<file path="config.mk">
export PLATFORM = asap7
export DESIGN_NAME = apb_arbiter_2m
export DESIGN_NICKNAME = d
export VERILOG_FILES = /design/src/rtl/apb_arbiter_2m.sv
export SDC_FILE = /design/constraint.sdc
export NUM_CORES = 1
export LEC_CHECK = 0
export ABC_AREA = 1
export ABC_CLOCK_PERIOD_IN_PS = 220
export BUFFER_PORTS_ARGS = -buffer_cell BUFx3_ASAP7_75t_R
export CORE_ASPECT_RATIO = 1.2
export CORE_MARGIN = 3
export CORE_UTILIZATION = 49
export CORNER = BC
export CTS_BUF_LIST = BUFx8_ASAP7_75t_R
export DETAILED_ROUTE_END_ITERATION = 8
export HOLD_SLACK_MARGIN = 2.0
export PLACE_DENSITY = 0.88
export SLEW_MARGIN = 30
export SYNTH_ARGS = -nofsm -noshare
export SYNTH_HDL_FRONTEND = slang
export SYNTH_SLANG_ARGS = --single-unit
</file>
<file path="constraint.sdc">
# times in ps, capacitances in fF
create_clock -name clk -period 220 [get_ports clk]
set_input_delay 33 -clock clk [delete_from_list [all_inputs] [get_ports clk]]
set_output_delay 33 -clock clk [all_outputs]
set_load 2 [all_outputs]
</file>
<file path="src/rtl/apb_arbiter_2m.sv">
// apb_arbiter_2m: two-master, one-slave APB arbiter.
// Runs one slave transfer at a time. When both masters request at once, the
// master that was not served last wins (round robin). Each master gets its
// responses from registers.
// Optional build macro APB_ARB_TIMEOUT_EN adds a watchdog. It ends an ACCESS
// phase the slave never completes, and reports an error to the owner.
`timescale 1ns/1ps
module apb_arbiter_2m #(
    parameter int PADDR_WL   = 8,
    parameter int PDATA_WL   = 8,
    parameter int TIMEOUT_WL = 4
) (
    input  logic                clk,
    input  logic                reset_b,
    // master 0
    input  logic                m0_psel,
    input  logic                m0_penable,
    input  logic                m0_pwrite,
    input  logic [PADDR_WL-1:0] m0_paddr,
    input  logic [PDATA_WL-1:0] m0_pwdata,
    output logic [PDATA_WL-1:0] m0_prdata,
    output logic                m0_pready,
    output logic                m0_pslverr,
    // master 1
    input  logic                m1_psel,
    input  logic                m1_penable,
    input  logic                m1_pwrite,
    input  logic [PADDR_WL-1:0] m1_paddr,
    input  logic [PDATA_WL-1:0] m1_pwdata,
    output logic [PDATA_WL-1:0] m1_prdata,
    output logic                m1_pready,
    output logic                m1_pslverr,
    // slave
    output logic                s_psel,
    output logic                s_penable,
    output logic                s_pwrite,
    output logic [PADDR_WL-1:0] s_paddr,
    output logic [PDATA_WL-1:0] s_pwdata,
    input  logic [PDATA_WL-1:0] s_prdata,
    input  logic                s_pready,
    input  logic                s_pslverr,
    // current owner, one-hot
    output logic [1:0]          grant
);

    typedef enum logic [1:0] {
        ST_IDLE   = 2'd0,
        ST_SETUP  = 2'd1,
        ST_ACCESS = 2'd2,
        ST_RESP   = 2'd3
    } state_t;

    state_t                state;
    state_t                state_nxt;
    logic                  last_gnt;     // index of the master served last
    logic [1:0]            grant_pick;   // one-hot winner of this IDLE cycle
    logic                  xfer_done;    // ACCESS ends this cycle
    logic                  wd_expire;    // watchdog ends ACCESS this cycle
    logic                  own_pwrite;
    logic [PADDR_WL-1:0]   own_paddr;
    logic [PDATA_WL-1:0]   own_pwdata;
    logic [PDATA_WL-1:0]   rsp_rdata;
    logic                  rsp_err;

    // The arbiter tracks the APB phase itself, so master penable carries no
    // extra information.
    logic unused_penable;
    assign unused_penable = m0_penable ^ m1_penable;

    // A zero-width watchdog counter cannot be built.
    if (TIMEOUT_WL < 1) begin : g_bad_timeout_wl
        $error("apb_arbiter_2m: TIMEOUT_WL must be at least 1");
    end

`ifdef APB_ARB_TIMEOUT_EN
    // The watchdog fires on the (2^TIMEOUT_WL-1)-th unanswered ACCESS cycle.
    localparam logic [TIMEOUT_WL-1:0] WD_LAST = TIMEOUT_WL'((2 ** TIMEOUT_WL) - 2);

    logic [TIMEOUT_WL-1:0] wd_cnt;

    // Count ACCESS cycles without s_pready. The count restarts with each new transfer.
    always_ff @(posedge clk or negedge reset_b) begin
        if (!reset_b) begin
            wd_cnt <= '0;
        end else if (state_nxt == ST_SETUP) begin
            wd_cnt <= '0;
        end else if ((state == ST_ACCESS) && !s_pready) begin
            wd_cnt <= wd_cnt + 1'b1;
        end
    end

    // If s_pready arrives in the limit cycle, it wins: expiry needs s_pready low.
    assign wd_expire = (state == ST_ACCESS) && !s_pready && (wd_cnt == WD_LAST);
`else
    assign wd_expire = 1'b0;
`endif

    assign xfer_done = (state == ST_ACCESS) && (s_pready || wd_expire);

    // Round-robin pick among the masters requesting in this cycle.
    always_comb begin
        grant_pick = 2'b00;
        case ({m1_psel, m0_psel})
            2'b01:   grant_pick = 2'b01;
            2'b10:   grant_pick = 2'b10;
            2'b11:   grant_pick = last_gnt ? 2'b01 : 2'b10;
            default: grant_pick = 2'b00;
        endcase
    end

    // State register. Async reset drops s_psel at once, mid-transfer included.
    always_ff @(posedge clk or negedge reset_b) begin
        if (!reset_b) begin
            state <= ST_IDLE;
        end else begin
            state <= state_nxt;
        end
    end

    // Next-state logic. Requests are sampled only in IDLE.
    always_comb begin
        state_nxt = state;
        case (state)
            ST_IDLE:   state_nxt = (|grant_pick) ? ST_SETUP : ST_IDLE;
            ST_SETUP:  state_nxt = ST_ACCESS;
            ST_ACCESS: state_nxt = xfer_done ? ST_RESP : ST_ACCESS;
            ST_RESP:   state_nxt = ST_IDLE;
            default:   state_nxt = ST_IDLE;
        endcase
    end

    // Latch the owner on a grant. Record it as last served when the response is issued.
    always_ff @(posedge clk or negedge reset_b) begin
        if (!reset_b) begin
            grant    <= 2'b00;
            last_gnt <= 1'b1;
        end else begin
            case (state)
                ST_IDLE: grant <= grant_pick;
                ST_RESP: begin
                    last_gnt <= grant[1];
                    grant    <= 2'b00;
                end
                default: ;
            endcase
        end
    end

    // Select the owner's request fields. Grant stays latched, so the transfer survives the owner dropping psel.
    always_comb begin
        own_pwrite = 1'b0;
        own_paddr  = '0;
        own_pwdata = '0;
        if (grant[0]) begin
            own_pwrite = m0_pwrite;
            own_paddr  = m0_paddr;
            own_pwdata = m0_pwdata;
        end else if (grant[1]) begin
            own_pwrite = m1_pwrite;
            own_paddr  = m1_paddr;
            own_pwdata = m1_pwdata;
        end
    end

    // Slave-side outputs. Address and data are forced to 0 outside an active select.
    always_comb begin
        s_psel    = (state == ST_SETUP) || (state == ST_ACCESS);
        s_penable = (state == ST_ACCESS);
        s_pwrite  = s_psel && own_pwrite;
        s_paddr   = s_psel ? own_paddr : '0;
        s_pwdata  = (s_psel && own_pwrite) ? own_pwdata : '0;
    end

    // Response value. A write returns 0; a watchdog expiry returns 0 with an error.
    always_comb begin
        rsp_rdata = (own_pwrite || wd_expire) ? '0 : s_prdata;
        rsp_err   = s_pslverr || wd_expire;
    end

    // Per-master response registers. pready pulses only in RESP; data holds until the next response.
    always_ff @(posedge clk or negedge reset_b) begin
        if (!reset_b) begin
            m0_prdata  <= '0;
            m0_pslverr <= 1'b0;
            m0_pready  <= 1'b0;
            m1_prdata  <= '0;
            m1_pslverr <= 1'b0;
            m1_pready  <= 1'b0;
        end else begin
            m0_pready <= xfer_done && grant[0];
            m1_pready <= xfer_done && grant[1];
            if (xfer_done && grant[0]) begin
                m0_prdata  <= rsp_rdata;
                m0_pslverr <= rsp_err;
            end
            if (xfer_done && grant[1]) begin
                m1_prdata  <= rsp_rdata;
                m1_pslverr <= rsp_err;
            end
        end
    end

endmodule

</file>
<file path="asap7_excerpts/config.mk">
# From asap7/config.mk (excerpt)
# A value set with ?= is a default, which the design's own settings replace.
export DONT_USE_CELLS          = *x1p*_ASAP7* *xp*_ASAP7*
export DONT_USE_CELLS          += SDF* ICG*
export MIN_ROUTING_LAYER       ?= M2
export MIN_CLK_ROUTING_LAYER   ?= M4
export MAX_ROUTING_LAYER       ?= M7
</file>
<file path="asap7_excerpts/tech.lef">
# From asap7/lef/asap7_tech_1x_201209.lef (excerpt)
LAYER M1
  TYPE ROUTING ;
  DIRECTION VERTICAL ;
  PITCH 0.036 ;
  WIDTH 0.018 ;
END M1
LAYER M2
  TYPE ROUTING ;
  DIRECTION HORIZONTAL ;
  WIDTH 0.018 ;
  PITCH 0.045 0.036 ;
END M2
LAYER M3
  TYPE ROUTING ;
  DIRECTION VERTICAL ;
  PITCH 0.036 ;
  WIDTH 0.018 ;
END M3
LAYER M4
  TYPE ROUTING ;
  DIRECTION HORIZONTAL ;
  PITCH 0.048 ;
  WIDTH 0.024 ;
END M4
LAYER M5
  TYPE ROUTING ;
  DIRECTION VERTICAL ;
  PITCH 0.048 ;
  WIDTH 0.024 ;
END M5
LAYER M6
  TYPE ROUTING ;
  DIRECTION HORIZONTAL ;
  PITCH 0.064 ;
  WIDTH 0.032 ;
END M6
LAYER M7
  TYPE ROUTING ;
  DIRECTION VERTICAL ;
  PITCH 0.064 ;
  WIDTH 0.032 ;
  TYPE ROUTING ;
  DIRECTION VERTICAL ;
END M7
# From asap7/lef/asap7sc7p5t_28_R_1x_220121a.lef (excerpt)
SITE asap7sc7p5t
  CLASS CORE ;
  SIZE 0.054 BY 0.270 ;
END asap7sc7p5t
</file>
<file path="asap7_excerpts/setRC.tcl">
# From asap7/setRC.tcl (excerpt)
# Resistance in kohm and capacitance in fF, per um of wire. Final timing uses extracted values instead.
set_layer_rc -layer M2 -resistance 4.62311E-02 -capacitance 1.84542E-01
set_layer_rc -layer M3 -resistance 3.63251E-02 -capacitance 1.53955E-01
set_layer_rc -layer M4 -resistance 2.03083E-02 -capacitance 1.89434E-01
set_layer_rc -layer M5 -resistance 1.93005E-02 -capacitance 1.71593E-01
set_layer_rc -layer M6 -resistance 1.18619E-02 -capacitance 1.76146E-01
set_layer_rc -layer M7 -resistance 1.25311E-02 -capacitance 1.47030E-01
set_wire_rc -signal -resistance 3.23151E-02 -capacitance 1.73323E-01
set_wire_rc -clock -resistance 5.13971E-02 -capacitance 1.44549E-01
</file>
<file path="asap7_excerpts/cells.lib">
/* Parts of the Liberty data used for synthesis and timing (excerpt, values as in the source).
   Cells: for some kinds of gate, the type with the most total area after synthesis of run 1. It
   also covers part of the worst setup path after layout of run 1. Some of that path's arcs have
   their delay table, in full. The other tables are samples, cut to their first index points. Units
   and nominal conditions, the same in each file, are given once. Everything else is left out. */
/* asap7/lib/NLDM/asap7sc7p5t_INVBUF_RVT_FF_nldm_220122.lib.gz */
library (asap7sc7p5t_INVBUF_RVT_FF_nldm_211120) {
  delay_model : table_lookup;
  capacitive_load_unit (1,ff);
  leakage_power_unit : "1pW";
  time_unit : "1ps";
  voltage_unit : "1V";
  nom_temperature : 0;
  nom_voltage : 0.77;
  operating_conditions (PVT_0P77V_0C) {
    process : 1;
    temperature : 0;
    voltage : 0.77;
  }
  lu_table_template (delay_template_7x7_x1) {
    variable_1 : input_net_transition;
    variable_2 : total_output_net_capacitance;
  }
  cell (BUFx6f_ASAP7_75t_R) {
    area : 0.1458;
    pin (Y) {
      direction : output;
      function : "A";
      timing () {
        related_pin : "A";
        timing_sense : positive_unate;
        timing_type : combinational;
        cell_fall (delay_template_7x7_x1) {
          index_1 ("5, 10, 20, 40, 80, 160, 320");
          index_2 ("2.88, 5.76, 11.52, 23.04, 46.08, 92.16, 184.32");
          values ( \
            "11.6621, 13.293, 16.0337, 20.8956, 30.1405, 48.369, 84.7359", \
            "13.3651, 14.9841, 17.745, 22.5971, 31.841, 50.0699, 86.4332", \
            "16.4406, 18.0847, 20.795, 25.6444, 34.9128, 53.1437, 89.5148", \
            "20.8547, 22.59, 25.426, 30.38, 39.6808, 57.9089, 94.2168", \
            "27.0463, 28.9333, 31.9833, 37.1106, 46.4456, 64.7215, 101.006", \
            "35.7222, 37.8226, 41.1084, 46.4533, 55.8543, 74.0139, 110.301", \
            "48.2373, 50.5824, 54.2681, 60.1279, 69.7688, 87.9994, 124.265" \
          );
        }
      }
    }
    pin (A) {
      direction : input;
      capacitance : 1.33316;
      rise_capacitance : 1.33316;
      fall_capacitance : 1.32962;
    }
  }
  cell (INVx1_ASAP7_75t_R) {
    area : 0.04374;
    leakage_power () {
      value : 32.6162;
    }
    pin (Y) {
      direction : output;
      function : "!A";
    }
    pin (A) {
      direction : input;
      capacitance : 0.683716;
      rise_capacitance : 0.683678;
      fall_capacitance : 0.683716;
    }
  }
  cell (INVx2_ASAP7_75t_R) {
    area : 0.05832;
    pin (Y) {
      direction : output;
      function : "!A";
      timing () {
        related_pin : "A";
        timing_sense : negative_unate;
        timing_type : combinational;
        cell_fall (delay_template_7x7_x1) {
          index_1 ("5, 10, 20, 40, 80, 160, 320");
          index_2 ("1.44, 2.88, 5.76, 11.52, 23.04, 46.08, 92.16");
          values ( \
            "4.47426, 6.20442, 9.5891, 16.3103, 29.6125, 56.3383, 109.688", \
            "5.5889, 7.70026, 11.1566, 17.8942, 31.1912, 57.9566, 111.218", \
            "7.02784, 9.84565, 14.151, 21.0103, 34.3626, 60.9401, 114.352", \
            "8.81972, 12.6278, 18.3764, 26.9845, 40.8532, 67.3162, 120.692", \
            "10.8972, 15.9492, 23.5895, 35.3561, 52.8341, 80.2448, 133.61", \
            "13.0908, 19.7824, 30.0078, 45.5245, 69.041, 104.484, 160.105", \
            "14.6247, 23.7224, 37.5652, 58.4144, 90.0868, 136.842, 207.862" \
          );
        }
      }
    }
    pin (A) {
      direction : input;
      capacitance : 1.32045;
      rise_capacitance : 1.31949;
      fall_capacitance : 1.32045;
    }
  }
}
/* asap7/lib/NLDM/asap7sc7p5t_OA_RVT_FF_nldm_211120.lib.gz */
library (asap7sc7p5t_OA_RVT_FF_nldm_211120) {
  cell (OAI21x1_ASAP7_75t_R) {
    area : 0.11664;
    leakage_power () {
      value : 91.5746;
    }
    pin (Y) {
      direction : output;
      function : "(!A1 * !A2) + (!B)";
    }
    pin (A1) {
      direction : input;
      capacitance : 1.23921;
      rise_capacitance : 1.23921;
      fall_capacitance : 1.22492;
    }
    pin (A2) {
      direction : input;
      capacitance : 1.07892;
      rise_capacitance : 1.07761;
      fall_capacitance : 1.07892;
    }
    pin (B) {
      direction : input;
      capacitance : 1.37889;
      rise_capacitance : 1.37827;
      fall_capacitance : 1.37889;
    }
  }
}
/* asap7/lib/NLDM/asap7sc7p5t_SIMPLE_RVT_FF_nldm_211120.lib.gz */
library (asap7sc7p5t_SIMPLE_RVT_FF_nldm_250407) {
  lu_table_template (delay_template_7x7) {
    variable_1 : input_net_transition;
    variable_2 : total_output_net_capacitance;
  }
  cell (AND2x2_ASAP7_75t_R) {
    area : 0.08748;
    cell_leakage_power : 91.3895;
    leakage_power () {
      value : 91.3895;
    }
    pin (Y) {
      direction : output;
      function : "(A * B)";
    }
    pin (A) {
      direction : input;
      capacitance : 0.565527;
      rise_capacitance : 0.565527;
      fall_capacitance : 0.554236;
    }
    pin (B) {
      direction : input;
      capacitance : 0.577011;
      rise_capacitance : 0.576139;
      fall_capacitance : 0.577011;
    }
  }
  cell (NAND2x2_ASAP7_75t_R) {
    area : 0.1458;
    pin (Y) {
      direction : output;
      function : "(!A) + (!B)";
      timing () {
        related_pin : "A";
        timing_sense : negative_unate;
        timing_type : combinational;
        cell_rise (delay_template_7x7) {
          index_1 ("5, 10, 20, 40, 80, 160, 320");
          index_2 ("1.44, 2.88, 5.76, 11.52, 23.04, 46.08, 92.16");
          values ( \
            "7.70223, 9.71987, 13.6363, 21.3366, 36.6264, 67.135, 128.084", \
            "9.34862, 11.3785, 15.3199, 23.0438, 38.3531, 68.8662, 129.848", \
            "12.2252, 14.6549, 18.7669, 26.515, 41.8539, 72.3806, 133.367", \
            "16.3774, 19.5022, 24.8643, 33.517, 48.88, 79.4439, 140.475", \
            "22.4811, 26.5498, 33.5988, 44.9362, 62.9085, 93.5507, 154.657", \
            "31.7285, 37.1278, 46.3945, 61.2255, 84.9883, 121.485, 183.076", \
            "46.8582, 53.7978, 65.5195, 85.1937, 116.415, 164.683, 238.864" \
          );
        }
      }
    }
    pin (A) {
      direction : input;
      capacitance : 2.09909;
      rise_capacitance : 2.09909;
      fall_capacitance : 2.03619;
    }
    pin (B) {
      direction : input;
      capacitance : 2.22176;
      rise_capacitance : 2.21795;
      fall_capacitance : 2.22176;
    }
  }
  cell (NAND3x1_ASAP7_75t_R) {
    area : 0.16038;
    cell_leakage_power : 109.163;
    leakage_power () {
      value : 109.163;
    }
    pin (Y) {
      direction : output;
      function : "(!A) + (!B) + (!C)";
    }
    pin (A) {
      direction : input;
      capacitance : 1.42068;
      rise_capacitance : 1.41627;
      fall_capacitance : 1.42068;
    }
    pin (B) {
      direction : input;
      capacitance : 1.38196;
      rise_capacitance : 1.38196;
      fall_capacitance : 1.33708;
    }
    pin (C) {
      direction : input;
      capacitance : 1.33341;
      rise_capacitance : 1.33341;
      fall_capacitance : 1.28371;
    }
  }
}
/* asap7/lib/NLDM/asap7sc7p5t_SEQ_RVT_FF_nldm_220123.lib */
library (asap7sc7p5t_SEQ_RVT_FF_nldm_220123) {
  power_lut_template (passive_power_template_7x1) {
    variable_1 : input_transition_time;
  }
  cell (DFFASRHQNx1_ASAP7_75t_R) {
    area : 0.37908;
    leakage_power () {
      value : 190.671;
    }
    pin (QN) {
      direction : output;
      function : "IQN";
    }
    pin (CLK) {
      direction : input;
      capacitance : 0.503152;
      rise_capacitance : 0.503152;
      fall_capacitance : 0.502958;
      internal_power () {
        when : "(!D * !RESETN * !SETN * !QN)";
        rise_power (passive_power_template_7x1) {
          index_1 ("5, 10");
          values ( \
            "0.3345, 0.32966" \
          );
        }
      }
    }
    pin (D) {
      direction : input;
      capacitance : 0.623429;
      rise_capacitance : 0.623429;
      fall_capacitance : 0.620511;
    }
    pin (RESETN) {
      direction : input;
      capacitance : 0.802909;
      rise_capacitance : 0.802909;
      fall_capacitance : 0.800303;
    }
    pin (SETN) {
      direction : input;
      capacitance : 1.16446;
      rise_capacitance : 1.16211;
      fall_capacitance : 1.16446;
    }
    ff (IQN,IQNN) {
      clear : "!SETN";
      clocked_on : "CLK";
      next_state : "!D";
      preset : "!RESETN";
    }
  }
}
</file>
# ---- After elaboration in Yosys (flattened, before gate mapping)
# Index checks and enable logic that the tools add are counted.
dict set report classes {
  muxes 15
  reduce_logical 8
  n_eq_ne 6
}
# op count
set op_table {}
lappend op_table {{two-way mux 8 bit} 7}
lappend op_table {{equality test 2 bit, second input constant} 4}
lappend op_table {{case mux 2 bit (4 select lines)} 1}
lappend op_table {{case mux 2 bit (3 select lines)} 1}
lappend op_table {{equality test 2 x 1 -> 1 bit, second input constant} 2}
lappend op_table {{logical AND 1 bit} 4}
lappend op_table {{two-way mux 1 bit} 4}
lappend op_table {{case mux 2 bit (2 select lines)} 1}
lappend op_table {{zero test 2 bit} 1}
lappend op_table {{two-way mux 2 bit} 1}
lappend op_table {{nonzero test 2 bit} 1}
lappend op_table {{OR reduction 2 bit} 1}
lappend op_table {{logical OR 1 bit} 1}
dict set report totals {
  elab_cells 38
  ff_bits 25
  out_inout_bits 41
}

# ---- Longest topological paths before layout
# Gate-level depths: netlist of run 1.
dict set report depth {
  depth_word 5
  ltp_mapped 6
}

# ---- Least setup slack after synthesis of run 1
# Ideal clock, no wire load.
dict set report synth_path {
  kind {register to output}
  start {register grant[0]}
  end {output port s_paddr[5]}
  path_stages_with_launch 6
  arrival_ps 151.2
  setup_slack_ps 35.8
  path_cell_list {DFFASRHQNx1 > INVx1 > NOR2x1 > BUFx4f > AO21x1 > AND2x2}
}
dict set report synth_between {
  elab_chain_cells 2
}
# item line
set synth_rtl {}
lappend synth_rtl {{start, declared} 43} ;# output logic [1:0] grant
lappend synth_rtl {{start signal, assigned} 139} ;# ST_IDLE: grant <= grant_pick;
lappend synth_rtl {{two-way mux 8 bit} 154} ;# if (grant[0]) begin
lappend synth_rtl {{two-way mux 8 bit} 170} ;# s_paddr = s_psel ? own_paddr : '0;
lappend synth_rtl {{end, declared} 37} ;# output logic [PADDR_WL-1:0] s_paddr,
# No other way between the ends.

# ---- Worst setup path after layout of run 1
dict set report layout_path {
  start {register grant[0]}
  end {output port s_pwdata[3]}
}
dict set report layout_between {
  elab_chain_cells 3
  word_cells_on_any_way 4
}
# item line
set layout_rtl {}
lappend layout_rtl {{two-way mux 1 bit} 154}
lappend layout_rtl {{logical AND 1 bit} 171} ;# s_pwdata = (s_psel && own_pwrite) ? own_pwdata : '0;
lappend layout_rtl {{two-way mux 8 bit *} 171}
lappend layout_rtl {{end, declared} 38} ;# output logic [PDATA_WL-1:0] s_pwdata,
# Every way passes the cells marked *; elsewhere a longest branch is shown, timed or not.

# ---- Cells and area after synthesis of run 1, for the excerpt's cell types
# lib_cell count area_um2
set synth_cell_usage {}
lappend synth_cell_usage {DFFASRHQNx1 25 9.477}
lappend synth_cell_usage {OAI21x1 32 3.732}
lappend synth_cell_usage {AND2x2 16 1.400}
lappend synth_cell_usage {NAND3x1 8 1.283}
lappend synth_cell_usage {INVx1 27 1.181}
lappend synth_cell_usage {NAND2x2 6 0.875}
lappend synth_cell_usage {BUFx6f 3 0.437}
lappend synth_cell_usage {{other types (17)} 52 5.803}
lappend synth_cell_usage {total 169 24.188}

# ---- Slew, load and delay along the final worst setup path of run 1
# Extracted parasitics: loads include the wires, and delays are computed at the effective capacitance, not at the whole load.
dict set report layout_path_start {
  kind {register to output}
  launch_clk_at_ps 34.8
}
# lib_cell arc edges wire_delay_in_ps input_transition_ps output_load_fF arc_delay_ps
set layout_arcs {}
lappend layout_arcs {DFFASRHQNx1 CLK->QN rise->rise 0.0 13.3 2.90 48.7}
lappend layout_arcs {INVx2 A->Y rise->fall 0.3 27.8 5.06 14.3}
lappend layout_arcs {BUFx6f A->Y fall->fall 0.4 19.7 6.49 18.0}
lappend layout_arcs {NAND2x2 B->Y fall->rise 0.5 9.8 2.84 9.9}
lappend layout_arcs {NAND2x2 A->Y rise->fall 0.2 13.5 4.53 10.3}
lappend layout_arcs {NAND2x2 A->Y fall->rise 0.3 16.7 6.34 18.1}
lappend layout_arcs {NOR2x1 B->Y rise->fall 0.8 29.2 0.75 10.0}
lappend layout_arcs {BUFx3 A->Y fall->fall 0.1 10.8 3.11 15.7}
dict set report layout_path_end {
  arrival_ps 182.9
  t_required_ps 187.0
  setup_slack_ps 4.1
}

==> results.cfg, run 1 <==
[status]
outcome = completed

[cts]
cts_inserted_buffers = 3
clk_pin_slew_ps = 13
clock_sinks = 25
clock_path_buffers = 2
insertion_delay_ps = 35
root_buffer = BUFx8
cts_tree = done
cts_htree_levels = 1

[placement]
place_hpwl_um = 606.1
port_buffers = 88
gp_congestion = 0.5103

[routing]
via_count = 1968
antenna_left = 0
drt_iter0_drc = 52
detail_route.wl_per_cell_um = 2.046
route.detailed.drc = 0
firstDrtPassIters = 4
routed_via_density = 5.688
totalWireLength_um = 708

[layout]
fin_util_pct = 76.68
drive_above_1_share_pct = 45.89
syn_to_final_growth_pct = 47.26
fin_nets = 343
insertedDiodeCount = 0

[timing]
tightestPinTransition_ps = 80.99
hold_viol_final = 0
slew_headroom_pct = 74.69
rsz0062_at_grt = true
tns_ps = 0
setup_viol = 0
fin_crit_sh_pct = 98.15
finalWorstPathRequiredPeriod_ps = 215.9
slew_viol_final = 0
skew_ps = 1.947
holdWs_ps = 1.759
fmax_mhz = 4631

[worst_setup_path]
reg2reg_to = m1_prdata[5]
reg2reg_depth = 5
rrSetupSlack_ps = 46
critical_path.cell_chain = INVx2, BUFx6f, NAND2x2, NAND2x2, NAND2x2, NOR2x1, BUFx3
criticalPathCategory = reg2out
critPathSlowestCell = DFFASRHQNx1
critPathTopFamily = flip-flops
max_stage_delay_ps = 49
cp.required_ps = 187
worstPathMaxFanout = 6
cp-startpoint = grant[0]
rr_startpoint = state[1]
cp-start-kind = flop
cp.arrival_ps = 183
crit_top_cell = NAND2x2
path_buf_inv = 3
endpoint_kind = output pin

[die]
pin_count = 91
die_h_um = 13.70
die_x_um = 12.41
core_area_um2 = 46.45
num_rows = 27
initial_utilization_pct = 52.07
dieArea_um2 = 170.0

[yosys]
yosys.cell_types.count = 24
yosys.area.top_type = DFFASRHQNx1
avgSynthCellArea_um2 = 0.1431
syn_inst = 169
ys_seq_area_share_pct = 39.18
synth-warning-count = 1
syn_area_um2 = 24.19
ys_ff_latch = 25
yosysTopAreaCellShare_pct = 39.18
synth.area.top_cells = DFFASRHQNx1 39%, OAI21x1 15%, AND2x2 5.8%, NAND3x1 5.3%, INVx1 4.9%

[global_route]
grt_pass1_wl_mm = 1.043
grt_pass1_vias = 1887
grt_usage_pct = 4.909
grt_max_degree = 26
grt-ovfl-total = 0

[pwr]
p_per_area_nw_per_um2 = 35910
p_leak_nw = 19.57
power.total_w = 0.001279
ir_drop_v = 0.008757

[job]
maxCapViolations = 0

[worst_hold_path]
hp-class = in2async
## layout make-up
class / count / area, um^2
Multi-Input combinational cell: 108 / 12.52
Sequential cell: 25 / 9.477
Inverter: 28 / 1.268
Clock inverter: 1 / 0.04374
Fill cell: 228 / 10.83
Timing Repair Buffer: 102 / 9.113
Tap cell: 54 / 1.575
Tie cell: 25 / 1.094
Clock buffer: 3 / 0.5249
## sequential cells by signal, summed over array words and instances (netlist names)
name        cells
m0_prdata       8
m1_prdata       8
grant           2
state           2
last_gnt        1
m0_pready       1
m0_pslverr      1
m1_pready       1
m1_pslverr      1
## worst max-delay path by stage
stage / to / depth (start not counted) / slack (ps)
finish: s_pwdata[3] / 7 / 4
floorplan: s_paddr[5] / 5 / 36
CTS: s_pwdata[3] / 6 / -0.6
detailed placement: s_pwdata[3] / 4 / 30
global route: s_pwdata[3] / 7 / -4
global placement: s_pwdata[3] / 4 / 32
## kinds of logic (layout without fill, tap and decap cells)
group | Yosys count | count (layout) | share of synthesized area [%]
AND/OR/NAND/NOR | 53 | 54 | 24.95
AO/OA/AOI/OAI | 53 | 53 | 25.56
buffers and inverters | 36 | 134 | 9.464
flip-flops | 25 | 25 | 39.18
other | 1 | 25 | 0.1808
XOR/XNOR | 1 | 1 | 0.6631
## metrics by stage
stage | instances | area, um^2 | setup WS (ps)
after detailed placement | 335 | 34.23 | 30.22
final | 346 | 35.62 | 4.079
after CTS | 341 | 35.11 | -0.5969
after floorplan | 193 | 25.24 | 35.77
after global routing | 346 | 35.62 | -3.743
after global placement | 335 | 34.23 | 31.50
## timing repair
item,in CTS,in global routing
gates cloned,1,1
hold buffers,0,0
gates resized for setup,5,4
setup endpoints to repair,17,17
pin swaps,1,2
setup buffers,1,4
## worst reg2reg max path: stages (launching register included)
cell,delay (ps)
DFFASRHQNx1,46
BUFx3,22
INVx1,8
AND3x1,38
NAND2x2,29
OAI21x1,18
## per-layer routing
layer | vias up | global-route usage (%) | routed length, um | part of all wire [%]
M7 | - | 0 | 0 | 0
M5 | 0 | 2.106 | 33 | 4.7
M6 | 0 | 0 | 0 | 0
M4 | 26 | 8.207 | 237 | 33
M2 | 1000 | 7.445 | 169 | 24
M1 | 768 | - | - | -
M3 | 174 | 7.360 | 268 | 38
## synth_stat cells, drive strengths merged
cell and number:
OAI21 32, INV 28, DFFASRHQN 25, AND2 16
NOR2 14, AO21 9, NAND3 9, AOI22 8
BUF 8, NAND2 8, AND3 3, AO22 2
AOI21 2, NOR3 2, OR3 1, TIEHI 1
XOR2 1
## where the power goes
part / switching, W / total (W) / internal (W)
clock: 0.0000519 / 0.000115 / 0.0000632
sequential: 0.0000343 / 0.000296 / 0.000262
combinational: 0.000487 / 0.000868 / 0.000381
total: 0.000573 / 0.00128 / 0.000706
## placed cells by master (no fill, tap or decap), drive strengths merged
master / instances
OAI21: 32
AO21: 9
XOR2: 1
DFFASRHQN: 25
AND3: 3
AND2: 16
NAND2: 9
NOR2: 14
NOR3: 2
TIEHI: 25
NAND3: 9
AOI22: 8
AO22: 2
AOI21: 2
BUF: 105
INV: 29
OR3: 1
Note: power is estimated with default switching activity, not from simulation.
==> inputs of run 2 (changes only) <==
--- a/config.mk
+++ b/config.mk
@@ -5,12 +5,11 @@
 export SDC_FILE = /design/constraint.sdc
 export NUM_CORES = 1
 export LEC_CHECK = 0
-export ABC_AREA = 1
 export ABC_CLOCK_PERIOD_IN_PS = 220
 export BUFFER_PORTS_ARGS = -buffer_cell BUFx3_ASAP7_75t_R
 export CORE_ASPECT_RATIO = 1.2
 export CORE_MARGIN = 3
-export CORE_UTILIZATION = 49
+export CORE_UTILIZATION = 48
 export CORNER = BC
 export CTS_BUF_LIST = BUFx8_ASAP7_75t_R
 export DETAILED_ROUTE_END_ITERATION = 8
==> run 2 against run 1 <==
Against the previous run: register-to-register slack got worse by 6 ps; utilization shrank 0.84 points; clock-buffer cell count unchanged; flip-flop and latch count did not move; sequential share of layout area rose by 2.3 points; wire length grew 3.5%; cell count fell by 6.4%; sequential power shrank 1%; final area down 8.0%.
==> results.cfg, run 2 <==
[status]
outcome = completed

[pwr]
p_leak_nw = 16.11
ir_drop_v = 0.007762
power.total_w = 0.001226
p_per_area_nw_per_um2 = 37400

[die]
pin_count = 91
initial_utilization_pct = 50.98
core_area_um2 = 43.22
die_h_um = 13.42
dieArea_um2 = 163.5
die_x_um = 12.18
num_rows = 26

[cts]
cts_inserted_buffers = 3
clk_pin_slew_ps = 13
cts_htree_levels = 1
cts_tree = done
root_buffer = BUFx8
hold_buffers = 0
clock_sinks = 25
clock_path_buffers = 2
insertion_delay_ps = 35

[yosys]
synthArstFlopShare_pct = 100.0
avgSynthCellArea_um2 = 0.1386
synth_common_cells = 37 x INVx1, 25 x DFFASRHQNx1, 16 x AO32x1
synth.area.top_cells = DFFASRHQNx1 43%, AO32x1 8.5%, AOI221x1 7.4%, INVx1 7.3%, AND5x1 5.3%
synth.most_common_cell = INVx1
synth-warning-count = 1
ys_seq_area_share_pct = 43.02
yosysTopAreaCellShare_pct = 43.02
yosys.area.top_type = DFFASRHQNx1
yosys.cell_types.count = 24
syn_area_um2 = 22.03
ys_ff_latch = 25
syn_inst = 159
synth_ff_type = DFFASRHQNx1

[placement]
place_hpwl_um = 617.3
place_area_um2 = 31.87
port_buffers = 88
gp_congestion = 0.4960

[global_route]
grt_usage_pct = 5.259
grt_pass1_vias = 1993
grt_max_degree = 26
grt-ovfl-total = 0
grt_pass1_wl_mm = 1.075

[timing]
slew_viol_final = 0
finalWorstPathRequiredPeriod_ps = 213.3
fmax_mhz = 4687
setup_viol = 0
slew_headroom_pct = 76.34
skew_ps = 1.232
rsz0062_at_grt = false
tightestPinTransition_ps = 75.71
fin_crit_sh_pct = 96.97
hold_viol_final = 0
tns_ps = 0

[routing]
detail_route.wl_per_cell_um = 2.262
totalWireLength_um = 733
drt_iter0_drc = 39
wl_m2_um = 177
dr_wl_m3_um = 313
wl_m4_um = 109
routed_via_density = 6.432
antenna_left = 0
firstDrtPassIters = 2
via_count = 2084
route.detailed.drc = 0

[layout]
multi_input_area_um2 = 9.812
n_fill_cell = 229
layout_common_cells = 96 x BUFx3, 36 x INVx1, 25 x DFFASRHQNx1, 25 x TIEHIx1, 16 x AO32x1
fin_util_pct = 75.84
drive_above_1_share_pct = 44.49
top_regs = m0_prdata: 8 flops, m1_prdata: 8 flops
insertedDiodeCount = 0
final_common_cell = BUFx3
syn_to_final_growth_pct = 48.78
seq_area_um2 = 9.477
fin_nets = 323
stdcell_area_um2 = 32.78

[worst_setup_path]
worstPathMaxFanout = 8
reg2reg_depth = 4
cp.arrival_ps = 180
rr_startpoint = state[1]
cp-startpoint = state[1]
endpoint_kind = output pin
reg2reg_to = m0_prdata[6]
criticalPathCategory = reg2out
critPathCapture = s_paddr[2]
cp.required_ps = 187
cp-start-kind = flop
rrSetupSlack_ps = 39

[job]
maxCapViolations = 0

[worst_hold_path]
hp-class = in2async
[run 2: how the worst min path moves through the flow]
stage / from / to / slack [ps] / cells after the start
floorplan: reset_b / last_gnt / 7 / 0
global placement: reset_b / m0_prdata[6] / 39 / 1
detailed placement: reset_b / m0_prdata[6] / 39 / 1
CTS: reset_b / m0_prdata[6] / 3 / 1
global route: reset_b / m0_pready / 2 / 1
finish: reset_b / m0_prdata[7] / 2 / 1
[run 2: kinds of logic after synthesis]
| logic type | after synthesis | synth area share [%] |
|---|---|---|
| simple gates | 37 | 16.68 |
| buf+inv | 50 | 12.57 |
| flops | 25 | 43.02 |
| other cells | 1 | 0.1985 |
| xor+xnor | 1 | 0.7280 |
| compound gates | 45 | 26.80 |
[run 2: through the flow]
step	setup WS (ps)	hold slack [ps]	instances
final	6.660	2.225	324
after global routing	1.573	2.163	324
after CTS	2.797	2.981	323
after detailed placement	14.25	39.19	318
after global placement	15.82	39.04	318
after floorplan	29.19	7.208	183
[run 2: what timing repair did]
item,in CTS,in global routing
setup endpoints to repair,17,16
setup buffers,1,1
resized for setup,4,1
cloned,0,0
pin swaps,0,1
[run 2: critical path: stages, from the launching register on]
cell and delay, ps:
DFFASRHQNx1 44, XNOR2x2 33, INVx6 7, AND3x4 23
AO32x2 22, BUFx3 14
[run 2: report_power, final]
group          switching (W)  leakage (nW)  internal (W)  total (W)
registers          0.0000316          2.77      0.000261   0.000292
clock network      0.0000530         0.489     0.0000635   0.000117
logic               0.000429          12.9      0.000388   0.000817
total               0.000513          16.1      0.000713    0.00123
[run 2: routing by layer]
layer / vias to the layer above / track usage, %
M4: 77 / 3.191
M3: 178 / 9.487
M6: 6 / 0
M7: - / 0
M5: 6 / 5.459
M1: 785 / -
M2: 1032 / 8.198
[run 2: final cells by class]
cell class / count / area share, %
Timing Repair Buffer: 97 / 26.07
Sequential cell: 25 / 28.91
Tie cell: 25 / 3.336
Tap cell: 52 / 4.626
Multi-Input combinational cell: 83 / 29.94
Clock buffer: 3 / 1.601
Inverter: 38 / 5.338
Clock inverter: 1 / 0.1779
==> inputs of run 3 (changes only) <==
--- a/config.mk
+++ b/config.mk
@@ -15,6 +15,7 @@
 export DETAILED_ROUTE_END_ITERATION = 8
 export HOLD_SLACK_MARGIN = 2.0
 export PLACE_DENSITY = 0.88
+export RECOVER_POWER = 50
 export SLEW_MARGIN = 30
 export SYNTH_ARGS = -nofsm -noshare
 export SYNTH_HDL_FRONTEND = slang
==> run 3 against run 2 <==
Against the previous run: utilization is 0.40 points lower; clock power hardly changed; sequential power hardly changed; combinational power is 2% lower; final area is 0.53% lower; first-iteration DRC count is 10% lower; clock-buffer cell count stayed put; wire length stayed put; largest cell class unchanged; largest power group unchanged.
==> results.cfg, run 3 (synthesized netlist as in run 2, its figures left out) <==
[routing]
via_count = 2089
routed_via_density = 6.448
detail_route.wl_per_cell_um = 2.262
route.detailed.drc = 0
drt_iter0_drc = 35
totalWireLength_um = 733
antenna_left = 0
firstDrtPassIters = 2

[timing]
hold_viol_final = 0
finalWorstPathRequiredPeriod_ps = 214.1
fmax_mhz = 4672
fin_crit_sh_pct = 97.30
setup_viol = 0
worst_slack_ps = 5.948
slew_viol_final = 0
rsz0062_at_grt = false
tns_ps = 0
tightestPinTransition_ps = 78.23
skew_ps = 1.399
slew_headroom_pct = 75.55

[status]
outcome = completed

[layout]
n_fill_cell = 236
top_regs = m0_prdata: 8 flops, m1_prdata: 8 flops
fin_util_pct = 75.44
drive_above_1_share_pct = 44.49
syn_to_final_growth_pct = 47.98
multi_input_area_um2 = 9.812
seq_area_um2 = 9.477
stdcell_area_um2 = 32.60
layout_common_cells = 84 x BUFx3, 36 x INVx1, 25 x DFFASRHQNx1, 25 x TIEHIx1, 16 x AO32x1
finalNonFillerCells = 324
fin_nets = 323
insertedDiodeCount = 0
final_common_cell = BUFx3

[pwr]
clockPowerShare_pct = 9.6
intPower_w = 0.0007003
p_sw_w = 0.0005116
swShare_pct = 42.22
seq_power_share_pct = 24.1
p_leak_nw = 15.82
combPwrFrac_pct = 66.3
p_per_area_nw_per_um2 = 37180
ir_drop_v = 0.007731

[placement]
gp_congestion = 0.4960
port_buffers = 88
place_hpwl_um = 617.3
dp_cells = 318
place_area_um2 = 31.87
dpl_worst_slack_ps = 14.25

[worst_setup_path]
critPathTopFamily = flip-flops
max_stage_delay_ps = 44
criticalPathCategory = reg2out
endpoint_kind = output pin
critical_path.cell_chain = XNOR2x2, INVx6, BUFx2, AO32x2, BUFx3
cp.required_ps = 187
worstPathMaxFanout = 10
cp.arrival_ps = 181
critPathSlowestCell = DFFASRHQNx1
cp-start-kind = flop
path_buf_inv = 3

[global_route]
grt_usage_pct = 5.259
grt_pass1_wl_mm = 1.075
grt_max_degree = 26
grt_pass1_vias = 1993
grt-ovfl-total = 0

[cts]
cts_tree = done
hold_buffers = 0
cts_htree_levels = 1
clk_pin_slew_ps = 13
cts_inserted_buffers = 3
clock_path_buffers = 2
root_buffer = BUFx8
clock_sinks = 25
insertion_delay_ps = 35

[die]
core_area_um2 = 43.22
pin_count = 91
num_rows = 26
dieArea_um2 = 163.5
die_x_um = 12.18
initial_utilization_pct = 50.98
die_h_um = 13.42

[worst_hold_path]
hp-class = in2async

[job]
maxCapViolations = 0
-- run 3: area by class of cell --
class	count	share of cell area, %
clock buffer	3	1.610
clock inverter	1	0.1789
inverter	38	5.367
multi-input combinational	83	30.10
sequential	25	29.07
tap	52	4.651
tie	25	3.354
timing repair buffer	97	25.67
-- run 3: per-stage QoR --
stage / power [W] / hold slack, ps
after floorplan: 0.0008247 / 7.208
after global placement: 0.001086 / 39.04
after detailed placement: 0.001096 / 39.19
after CTS: 0.001222 / 2.981
after global routing: 0.001262 / 9.808
final: 0.001212 / 9.129
-- run 3: timing repair --
action,in CTS,in global routing
setup buffers,1,1
gates resized for setup,4,1
setup endpoints to repair,17,16
pin swaps,0,1
-- run 3: power by group through the flow --
stage	Sequential, W	Clock [W]	Combinational [W]
floorplan	0.000292	0	0.000533
global placement	0.000297	0	0.000790
detailed placement	0.000299	0	0.000797
CTS	0.000293	0.000117	0.000812
global route	0.000296	0.000122	0.000844
finish	0.000292	0.000116	0.000803
-- run 3: worst paths after layout --
kind,from,end,slack [ps],cells after the start
setup / recovery,state[0],s_paddr[3],6,5
hold / removal,reset_b,m0_prdata[6],9,1
setup reg to reg,state[1],m0_prdata[6],39,4
hold reg to reg,m1_prdata[6],m1_prdata[6],47,2
max in group asynchronous,reset_b,last_gnt,174,1
min in group clk,s_prdata[5],m0_prdata[5],11,2
-- run 3: metal layers --
layer	routed length [um]	global-route usage [%]	vias up
M7	0	0	-
M6	0	0	6
M5	132	5.459	6
M4	108	3.191	77
M3	315	9.487	178
M2	176	8.198	1037
M1	-	-	785
